**config.mk**
```make
export PLATFORM = ihp-sg13g2
export DESIGN_NAME = rc_count_sampler
export DESIGN_NICKNAME = d
export VERILOG_FILES = /design/src/rtl/rc_sampler_pkg.sv /design/src/rtl/rc_sync_filter.sv /design/src/rtl/rc_count_sampler.sv
export SDC_FILE = /design/constraint.sdc
export NUM_CORES = 1
export LEC_CHECK = 0
export BUFFER_PORTS_ARGS = -buffer_cell sg13g2_buf_2
export CAP_MARGIN = 0
export CORE_UTILIZATION = 32
export DETAILED_ROUTE_END_ITERATION = 7
export GPL_ROUTABILITY_DRIVEN = 0
export SLEW_MARGIN = 0
export SYNTH_ARGS = -nofsm -noshare
export SYNTH_HDL_FRONTEND = slang
export SYNTH_SLANG_ARGS = --single-unit
```
**constraint.sdc**
```tcl
create_clock -name clk -period 1.18 [get_ports clk]
set_input_delay 0 -clock clk [delete_from_list [all_inputs] [get_ports clk]]
set_output_delay 0 -clock clk [all_outputs]
set_load 0.02 [all_outputs]
```
**src/rtl/rc_sampler_pkg.sv**
```systemverilog
// Shared state encoding and default widths for the ripple-counter sampler.
package rc_sampler_pkg;

   localparam int unsigned CNT_W = 4;
   localparam int unsigned EXT_W = 16;
   localparam int unsigned WIN_W = 16;

   typedef enum logic [1:0] {
      IDLE    = 2'd0,
      ARM     = 2'd1,
      MEASURE = 2'd2,
      HOLD    = 2'd3
   } state_t;

endpackage

```
**src/rtl/rc_sync_filter.sv**
```systemverilog
// Brings the asynchronous ripple count into the clk domain, drops transient
// codes and reports the per-cycle modular advance of the accepted value.
module rc_sync_filter #(
   parameter int unsigned CNT_W = rc_sampler_pkg::CNT_W
) (
   input  logic             clk,
   input  logic             reset,
   input  logic [CNT_W-1:0] rc_q,
   output logic [CNT_W-1:0] acc_q,
   output logic [CNT_W-1:0] delta
);

   logic [CNT_W-1:0] sync1;
   logic [CNT_W-1:0] sync2;
   logic [CNT_W-1:0] sync2_d;

   // Two-flop synchroniser, one-cycle history, and a filter that accepts a
   // code only once it has been seen on two consecutive synchronised samples.
   // delta is registered alongside acc_q so both describe the same cycle.
   always_ff @(posedge clk or negedge reset) begin
      if (!reset) begin
         sync1   <= '0;
         sync2   <= '0;
         sync2_d <= '0;
         acc_q   <= '0;
         delta   <= '0;
      end else begin
         sync1   <= rc_q;
         sync2   <= sync1;
         sync2_d <= sync2;
         if (sync2 == sync2_d) begin
            acc_q <= sync2;
            delta <= CNT_W'(sync2 - acc_q);
         end else begin
            delta <= '0;
         end
      end
   end

endmodule

```
**src/rtl/rc_count_sampler.sv**
```systemverilog
// Gated event counter for a ripple-counted source: measures the number of
// counter advances over a programmable window and hands the result over
// through a valid/ready handshake.
module rc_count_sampler #(
   parameter int unsigned CNT_W = rc_sampler_pkg::CNT_W,
   parameter int unsigned EXT_W = rc_sampler_pkg::EXT_W,
   parameter int unsigned WIN_W = rc_sampler_pkg::WIN_W
) (
   input  logic             clk,
   input  logic             reset,
   input  logic [CNT_W-1:0] rc_q,
   input  logic             start,
   input  logic [WIN_W-1:0] win_len,
   output logic             busy,
   output logic [EXT_W-1:0] cnt_out,
   output logic             cnt_valid,
   input  logic             cnt_ready,
   output logic             overflow
);

   import rc_sampler_pkg::state_t;
   import rc_sampler_pkg::IDLE;
   import rc_sampler_pkg::ARM;
   import rc_sampler_pkg::MEASURE;
   import rc_sampler_pkg::HOLD;

   localparam int unsigned SUM_W = EXT_W + 1;

   state_t           state;
   state_t           state_nxt;
   logic [CNT_W-1:0] acc_q;
   logic [CNT_W-1:0] delta;
   logic [CNT_W-1:0] baseline;
   logic [WIN_W-1:0] win_lat;
   logic [WIN_W-1:0] win_cnt;
   logic [EXT_W-1:0] accum;
   logic [CNT_W-1:0] inc_c;
   logic [SUM_W-1:0] sum_c;
   logic             sat_c;
   logic [EXT_W-1:0] acc_sat_c;
   logic             last_c;

   rc_sync_filter #(
      .CNT_W (CNT_W)
   ) u_sync_filter (
      .clk   (clk),
      .reset (reset),
      .rc_q  (rc_q),
      .acc_q (acc_q),
      .delta (delta)
   );

   // Saturating accumulate: only movement of acc_q relative to the value
   // captured in the previous ARM/MEASURE cycle is counted.
   always_comb begin
      inc_c     = (acc_q != baseline) ? delta : '0;
      sum_c     = SUM_W'(accum) + SUM_W'(inc_c);
      sat_c     = sum_c[EXT_W];
      acc_sat_c = sat_c ? '1 : sum_c[EXT_W-1:0];
      last_c    = (win_cnt == WIN_W'(1));
   end

   // State register.
   always_ff @(posedge clk or negedge reset) begin
      if (!reset) begin
         state <= IDLE;
      end else begin
         state <= state_nxt;
      end
   end

   // Next-state logic; start is only honoured in IDLE.
   always_comb begin
      state_nxt = state;
      case (state)
         IDLE:    if (start) state_nxt = ARM;
         ARM:     state_nxt = (win_lat == '0) ? HOLD : MEASURE;
         MEASURE: if (last_c) state_nxt = HOLD;
         HOLD:    if (cnt_valid && cnt_ready) state_nxt = IDLE;
         default: state_nxt = IDLE;
      endcase
   end

   // Window datapath and registered status outputs.
   always_ff @(posedge clk or negedge reset) begin
      if (!reset) begin
         busy      <= 1'b0;
         cnt_valid <= 1'b0;
         overflow  <= 1'b0;
         cnt_out   <= '0;
         accum     <= '0;
         baseline  <= '0;
         win_lat   <= '0;
         win_cnt   <= '0;
      end else begin
         busy      <= (state_nxt != IDLE);
         cnt_valid <= (state_nxt == HOLD);
         case (state)
            IDLE: begin
               if (start) win_lat <= win_len;
            end
            ARM: begin
               baseline <= acc_q;
               accum    <= '0;
               win_cnt  <= win_lat;
               if (win_lat == '0) cnt_out <= '0;
            end
            MEASURE: begin
               baseline <= acc_q;
               accum    <= acc_sat_c;
               win_cnt  <= win_cnt - WIN_W'(1);
               if (sat_c)  overflow <= 1'b1;
               if (last_c) cnt_out  <= acc_sat_c;
            end
            HOLD: begin
               if (cnt_valid && cnt_ready) overflow <= 1'b0;
            end
            default: ;
         endcase
      end
   end

endmodule
```
---- Word-level counts from Yosys, hierarchy flattened ----
Index checks and enable logic that the tools add are counted.
cells by class
  multiply operators ...................... 0
  shifts and indexed selects .............. 0
  $add $sub $neg .......................... 3
  magnitude comparators ................... 0
  eq/ne operators ......................... 11
  reduce and logical (&&, ||, !) cells .... 10
  bitwise operators ....................... 0
  divide/modulo/power cells ............... 0
  mux-type cells .......................... 16
operators with widths
  cell                                                                     count
  16-bit case mux with 2 select lines                                      3
  16-bit 2-to-1 mux                                                        3
  16-bit by 4-bit adder with 17-bit output                                 1
  16-bit by 1-bit equality test with 1-bit output (second input constant)  1
  16-bit zero test                                                         1
  16-bit by 1-bit subtractor with 16-bit output (second input constant)    1
  4-bit 2-to-1 mux                                                         2
  2-bit != test (second input constant)                                    4
  2-bit case mux with 4 select lines                                       1
  2-bit equality test (second input constant)                              3
  2-bit 2-to-1 mux                                                         3
  3-bit AND reduction                                                      2
  2-bit nonzero test                                                       3
  4-bit equality test                                                      1
  4-bit != test                                                            1
  4-bit subtractor                                                         1
  1-bit 2-to-1 mux                                                         3
  2-bit by 1-bit equality test with 1-bit output (second input constant)   1
  2-bit zero test                                                          1
  1-bit case mux with 2 select lines                                       1
  2-bit AND reduction                                                      1
  2-bit OR reduction                                                       1
  1-bit logical AND                                                        1
storage, ports and cells
  bits in latches ......................... 0
  memories kept ........................... 0
  word-level logic and storage cells ...... 54
  input port bits ......................... 24
  output and inout bits ................... 19
  RAM bits ................................ 0
  memory bits (read-only) ................. 0
  bits in registers ....................... 93

---- Longest topological paths before layout ----
Gate-level depths: netlist of run 1.
  word-level depth ........................ 6
  depth in mapped cells ................... 10

---- Cells and area by module ----
From an unflattened synthesis of run 1, not the netlist that was laid out.
unflattened totals
  cell total of the unflattened synthesis .. 510
  area, all modules ....................... 9,004.5 µm²
modules (own cells, without submodules)
  module            cells an instance  times used  area an instance (µm²)  seq. area each (µm²)
  rc_count_sampler  456                1           7,629.2                 3,576.2
  rc_sync_filter    54                 1           1,375.3                 979.8

---- Worst setup path before layout of run 1 ----
OpenSTA, ideal clock, no wires.
  path type ............................... reg-to-reg
  from .................................... register u_sync_filter.acc_q[1]
  to ...................................... register accum[8]
  setup time .............................. 0.119 ns
  period minus slack after synthesis ...... 1.306 ns
  stages on the path, launching flop included .. 10
  path slack .............................. -0.126 ns
  data required time ...................... 1.061 ns
  data arrival time ....................... 1.187 ns
  cell sequence ........................... dfrbpq_1 -> buf_8 -> xor2_1 -> nor4_2 -> or4_1 -> or4_2 -> buf_8 -> buf_8 -> o21ai_1 -> a21o_1
between the ends
  cells in the longest elaborated chain, start to end .. 5
ends and longest elaborated chain
  element                                   RTL line                 RTL
  from (decl)                               rc_sync_filter.sv:9      output logic [CNT_W-1:0] acc_q,
  from (signal assigned)                    rc_sync_filter.sv:32     acc_q <= sync2;
  4-bit != test                             rc_count_sampler.sv:56   inc_c = (acc_q != baseline) ? delta : '0;
  4-bit 2-to-1 mux                          rc_count_sampler.sv:56
  16-bit by 4-bit adder with 17-bit output  rc_count_sampler.sv:57   sum_c = SUM_W'(accum) + SUM_W'(inc_c);
  16-bit 2-to-1 mux                         rc_count_sampler.sv:59   acc_sat_c = sat_c ? '1 : sum_c[EXT_W-1:0];
  16-bit case mux with 2 select lines       rc_count_sampler.sv:98   case (state)
  to (signal assigned)                      rc_count_sampler.sv:110  accum <= acc_sat_c;
  to (decl)                                 rc_count_sampler.sv:36   logic [EXT_W-1:0] accum;
Every way passes these cells.
A chain may end at the register's enable or synchronous reset.

---- Worst setup path after layout of run 1 ----
  from .................................... register baseline[3]
  to ...................................... register cnt_out[7]
between the ends
  cells in the longest elaborated chain, start to end .. 6
ends and longest elaborated chain
  element                                   RTL line                 RTL
  from (decl)                               rc_count_sampler.sv:33   logic [CNT_W-1:0] baseline;
  from (signal assigned)                    rc_count_sampler.sv:103  baseline <= acc_q;
  from (signal assigned)                    rc_count_sampler.sv:109  baseline <= acc_q;
  4-bit != test                             rc_count_sampler.sv:56
  4-bit 2-to-1 mux                          rc_count_sampler.sv:56
  16-bit by 4-bit adder with 17-bit output  rc_count_sampler.sv:57
  16-bit 2-to-1 mux                         rc_count_sampler.sv:59
  16-bit 2-to-1 mux                         rc_count_sampler.sv:113  if (last_c) cnt_out <= acc_sat_c;
  16-bit case mux with 2 select lines       rc_count_sampler.sv:98
  to (signal assigned)                      rc_count_sampler.sv:113
  to (decl)                                 rc_count_sampler.sv:15   output logic [EXT_W-1:0] cnt_out,
Every way passes these cells. The select of a mux whose other input is x is not followed.

==> flow_summary_export.csv, run 1 <==
group,metric,value,unit
hold_path,min_from,"rc_q[3]",
setup_path,cp_cell_sequence,"xor2_1 > nor4_2 > or4_1 > or4_2 > buf_1 > mux2_2 > o21ai_1",
global_routing,grt_max_degree,17,
floorplanning,die_h,204,um
setup_path,rr_worst_depth,7,
timing,max_freq,0.760,GHz
routing,drtAntennaViolNets,0,
setup_path,r2r_setup_slack,-0.14,ns
floorplanning,dieArea,41500,um2
final_layout,diodes,0,
synth,yosysSeqAreaShare,50.1,%
routing,wl_per_cell,25.5,um
floorplanning,tap_cells,0,
timing,slew_headroom,90.1,%
setup_path,worstReg2RegStart,"baseline[3]",
floorplanning,core_area,27900,um2
clock_network,cts_tree,"done",
timing,rsz0062_at_grt,"yes",
hold_path,hold_path.class,"input port to flip-flop",
global_routing,busiest_layer,"Metal2",
clock_network,cts_max_level,4,
final_layout,nets,796,
power_and_ir_drop,powerDensity,982,nW/um2
timing,max_slew.worst_pin.slew,0.248,ns
setup_path,cpPeakStageDelay,0.28,ns
setup_path,path_delay_family,"simple AND/OR/NAND/NOR gates",
routing,drc_errors,0,
setup_path,cp-end-kind,"flip-flop",
timing,fin_crit,1.32,ns
timing,finalClockSkew,0.00609,ns
place,dp_slack,-0.131,ns
hold_path,hold_depth,2,
clock_network,cts_max_path_buffers,2,
synth,syn_nets,540,
final_layout,synthToLayoutAreaGrowth,34.8,%
synth,syn_area,9100,um2
clock_network,cts_root_buf,"buf_8",
hold_path,min_to,"u_sync_filter.sync1[3]",
routing,drtIter0Drc,336,
final_layout,final_cells,773,
setup_path,cp-start-kind,"flip-flop",
clock_network,cts.clk_slew.worst_paths,0.03,ns
clock_network,cts_made_buffers,17,
synth,syn_avg_cell_area,17.6,um2
timing,hold_violations,0,
place,placedCellCount,693,
floorplanning,die_w,204,um
synth,synth_top_area_cell,"dfrbpq_1",
setup_path,worst-path-buf-inv,1,
timing,period_share,111,%
timing,setup_violations,37,
routing,vias_per_cell,6.07,
setup_path,crit_path_max_fanout,6,
timing,setup_tns,-3.11,ns
floorplanning,rows,44,
setup_path,cp.required,1.35,ns
global_routing,metal4_usage,0.247,%
clock_network,cts_sinks,93,
final_layout,drive_gt1_share,21.1,%
synth,ys_types,39,
global_routing,grt_pass1_wl,30900,um
floorplanning,initial_core_util,32.6,%
synth,synth_area_leaders,"dfrbpq_1 50%, mux2_1 7.8%, o21ai_1 4.5%, xnor2_1 3.5%, nand2_1 3.2%",
global_routing,use_metal2,17.1,%
clock_network,clock_latency,0.30,ns
synth,yosysMostFrequentCell,"dfrbpq_1",
place,port_buffers,42,
synth,yosys-top-cells-count,"93 x dfrbpq_1, 45 x o21ai_1, 40 x nand2_1",
timing,drv_fanout,1,
routing,drt-pass1-iter-count,5,
routing,wl,19700,um
timing,slew_violations,0,
final_layout,nFillCells,1645,
timing,setup_ws,-0.135,ns
flow_run,cap_violations,0,
setup_path,worst_ep_arrival_time,1.48,ns
power_and_ir_drop,p_leak,1.07,uW
synth,syn_inst,516,
global_routing,antenna_found_initial,0,
setup_path,cp_slowest_cell,"or4_2",
global_routing,metal3_usage,9.29,%
synth,ys_ff_latch,93,
routing,vias,4689,
outcome,status,"finished, violations left",
global_routing,grt_pass1_vias,4658,
synth,yosys.area.top_type_share,50.1,%
outcome,violations,"max-fanout violations, negative setup slack",
place,dp_hpwl,14600,um
floorplanning,ios,43,
global_routing,globalRouteOverflowTotal,0,
setup_path,r2r_end,"cnt_out[7]",
power_and_ir_drop,vdd_drop_max,17800,uV
synth,synth-main-ff-cell,"dfrbpq_1",
setup_path,critPathKind,"flip-flop to flip-flop",
synth,yosysWarnings,1,
global_routing,grt_use_total,6.44,%
[flip-flops by register name, summed over array words and instances, names as in the netlist]
| register | flops |
|---|---|
| overflow | 1 |
| cnt_out | 16 |
| busy | 1 |
| cnt_valid | 1 |
| state | 2 |
| accum | 16 |
| u_sync_filter.sync1 | 4 |
| u_sync_filter.delta | 4 |
| u_sync_filter.sync2_d | 4 |
| baseline | 4 |
| win_lat | 16 |
| u_sync_filter.acc_q | 4 |
| win_cnt | 16 |
| u_sync_filter.sync2 | 4 |
[cell usage in the layout (no fill, tap or decap), types with 23 or more instances in the layout]
master / n
dlygate4sd3_1: 23
mux2_1: 39
dfrbpq_1: 84
buf_2: 65
a21oi_1: 23
o21ai_1: 45
inv_1: 23
nor2_1: 23
nand2_1: 31
buf_1: 171
[worst max-delay path by stage]
stage	start	end	cells after the start
after detailed placement	accum[0]	accum[5]	8
after floorplan	accum[0]	accum[2]	10
final	baseline[3]	cnt_out[7]	7
after global placement	win_cnt[3]	cnt_out[1]	7
after CTS	accum[9]	accum[6]	7
after global routing	win_cnt[1]	cnt_out[7]	8
[cell families (layout without fill, tap and decap cells)]
family,count (synthesis),after routing,synth area share [%]
AOI/OAI and AO/OA,100,100,10.9
xor gates and xnor gates,33,33,5.26
buffers and inverters,60,317,5.92
DFF,93,93,50.1
muxes,43,43,8.65
and+or+nand+nor,187,187,19.2
[report_power, final]
part | internal (uW) | switching (uW)
Clock | 2040 | 962
Combinational | 1620 | 1730
Sequential | 5400 | 308
Total | 9060 | 3000
[cell type report]
cell class | instances | area [um2] | area share [%]
clock inverters | 3 | 16.3 | 0.133
multi-input cells | 363 | 4250 | 34.7
inverters | 22 | 123 | 1.01
repair buffers | 275 | 2560 | 20.8
flip-flops and latches | 93 | 4570 | 37.3
clock buffers | 17 | 749 | 6.11
[per-layer routing]
metal,wire length (um),part of all wire (%),up-vias
Metal5,0,0,-
Metal3,7750,39,207
Metal1,-,-,2400
Metal2,10800,55,2082
Metal4,1160,5.9,0
[repair_timing]
action	4_1_cts	5_1_grt
hold buffers	23	0
setup buffers	28	16
setup endpoints to repair	37	63
resized for setup	40	42
pin swaps	38	34
hold endpoints to repair	25	0
[metrics by stage]
| step | utilization (%) | hold slack [ns] | cell area (um2) | total power (uW) |
|---|---|---|---|---|
| floorplan | - | 0.0322 | 9220 | 7770 |
| detailed placement | 37.3 | 0.0925 | 10400 | 8850 |
| CTS | 42.8 | 0.141 | 12000 | 12000 |
| global placement | 37.3 | 0.0925 | 10400 | 8720 |
| finish | 43.9 | 0.163 | 12300 | 12100 |
| global route | 43.9 | 0.135 | 12300 | 12600 |
No activity file was read; power rests on OpenSTA's default activity.
==> run 2: changes to the inputs <==
==> constraint.sdc (replaced) <==
create_clock -name clk -period 1.18 [get_ports clk]
set_input_delay 0.177 -clock clk [delete_from_list [all_inputs] [get_ports clk]]
set_output_delay 0.177 -clock clk [all_outputs]
set_load 0.02 [all_outputs]
==> flow_summary_export.csv, run 2 (synthesis gave the netlist of run 1 again) <==
group,metric,value,unit
outcome,status,"finished, violations left",
outcome,violations,"max-fanout violations, negative setup slack",
timing,slew_violations,0,
global_routing,grt_pass1_vias,4510,
power_and_ir_drop,vdd_drop_max,8490,uV
setup_path,critPathKind,"flip-flop to flip-flop",
setup_path,cp_cell_sequence,"and3_1 > buf_2 > and2_2 > nand4_1 > buf_2 > nor3_2 > and4_1 > nor3_1",
power_and_ir_drop,p_leak,1.08,uW
final_layout,mostFrequentLayoutCells,"146 x buf_1, 84 x dfrbpq_1, 77 x buf_2",
setup_path,worst_ep_arrival_time,1.50,ns
setup_path,crit_path_max_fanout,5,
final_layout,drive_gt1_share,23.8,%
clock_network,clock_latency,0.29,ns
floorplanning,tap_cells,0,
setup_path,worst-path-buf-inv,2,
setup_path,rr_worst_depth,8,
clock_network,cts_max_level,4,
timing,drv_fanout,1,
setup_path,cp_common_cell,"buf_2",
setup_path,cp-end-kind,"flip-flop",
timing,setup_ws,-0.147,ns
timing,max_freq,0.754,GHz
routing,vias_per_cell,5.89,
setup_path,cp_slowest_cell,"nor3_2",
final_layout,nFillCells,1678,
routing,drtAntennaViolNets,0,
routing,wl,18800,um
floorplanning,rows,44,
floorplanning,ios,43,
timing,setup_violations,32,
clock_network,cts_root_buf,"buf_8",
routing,drtIter0Drc,229,
timing,fin_crit,1.33,ns
setup_path,path_delay_family,"simple AND/OR/NAND/NOR gates",
flow_run,cap_violations,0,
hold_path,hold_path.class,"input port to flip-flop",
floorplanning,die_h,204,um
clock_network,cts_sinks,93,
floorplanning,dieArea,41500,um2
power_and_ir_drop,powerDensity,1010,nW/um2
floorplanning,initial_core_util,32.6,%
timing,period_share,112,%
final_layout,synthToLayoutAreaGrowth,31.1,%
timing,slew_headroom,90.8,%
global_routing,globalRouteOverflowTotal,0,
routing,wl_per_cell,25.2,um
clock_network,cts_tree,"done",
floorplanning,die_w,204,um
place,placedCellCount,691,
global_routing,grt_use_total,6.16,%
global_routing,grt_pass1_wl,29700,um
routing,drc_errors,0,
global_routing,grt_max_degree,17,
final_layout,nets,767,
power_and_ir_drop,finalPower,12100,uW
timing,hold_violations,0,
timing,finalClockSkew,0.00674,ns
floorplanning,core_area,27900,um2
place,port_buffers,42,
clock_network,cts_made_buffers,17,
clock_network,cts_max_path_buffers,2,
final_layout,final_common_cell,"buf_1",
global_routing,antenna_found_initial,0,
setup_path,cp-start-kind,"flip-flop",
setup_path,cpPeakStageDelay,0.19,ns
timing,max_slew.worst_pin.slew,0.230,ns
hold_path,hold_depth,2,
final_layout,diodes,0,
clock_network,cts.clk_slew.worst_paths,0.03,ns
setup_path,cp_num_cells,8,
place,dp_hpwl,14300,um
timing,rsz0062_at_grt,"yes",
final_layout,final_cells,744,
setup_path,cp.required,1.35,ns
routing,drt-pass1-iter-count,4,
routing,vias,4380,
-- run 2: through the flow --
step / area (um2) / hold slack [ns] / setup WS [ns] / utilization [%] / TNS (ns)
finish: 11900 / 0.0760 / -0.147 / 42.7 / -2.44
floorplan: 9220 / 0.184 / -0.0892 / - / -0.854
global placement: 10400 / 0.187 / -0.111 / 37.2 / -1.96
CTS: 11500 / 0.0447 / -0.111 / 41.2 / -2.07
detailed placement: 10400 / 0.185 / -0.164 / 37.2 / -3.05
global route: 11900 / 0.0406 / -0.231 / 42.7 / -5.22
-- run 2: path summary, 6_finish.rpt --
path                                   startpoint                      to  slack [ns]
setup / recovery                        accum[10]               accum[14]       -0.15
hold / removal                         win_len[0]              win_lat[0]        0.08
setup reg to reg                        accum[10]               accum[14]       -0.15
hold reg to reg            u_sync_filter.sync1[2]  u_sync_filter.sync2[2]        0.19
max in group asynchronous                   reset  u_sync_filter.acc_q[0]        0.64
min in group asynchronous                   reset             baseline[1]        0.20
-- run 2: area by class of cell --
type	count	area [um2]	share of cell area [%]
Inverter	22	129	1.08
Multi-Input combinational cell	363	4250	35.7
Sequential cell	93	4570	38.3
Clock buffer	17	749	6.28
Timing Repair Buffer	246	2210	18.5
Clock inverter	3	16.3	0.137
-- run 2: routing by layer --
layer / vias to the layer above / global-route usage [%] / wire length (um)
Metal4: 0 / 0 / 719
Metal5: - / 0 / 0
Metal2: 1935 / 15.8 / 10300
Metal1: 2348 / - / -
Metal3: 97 / 9.53 / 7710
-- run 2: worst reg2reg max path, stage by stage (launching register included) --
cell and delay (ns):
dfrbpq_1 0.18, and3_1 0.15, buf_2 0.10, and2_2 0.12, nand4_1 0.13, buf_2 0.12
nor3_2 0.19, and4_1 0.19, nor3_1 0.04
-- run 2: what timing repair did --
action,in CTS,in global routing
hold buffers,4,0
resized for setup,37,55
setup endpoints to repair,37,55
gates cloned,0,0
pin swaps,36,40
endpoints found under the hold margin,4,0
setup buffers,11,20
-- run 2: where the power goes --
group / internal [uW] / switching (uW)
logic: 1670 / 1710
registers: 5410 / 314
clock network: 2030 / 931
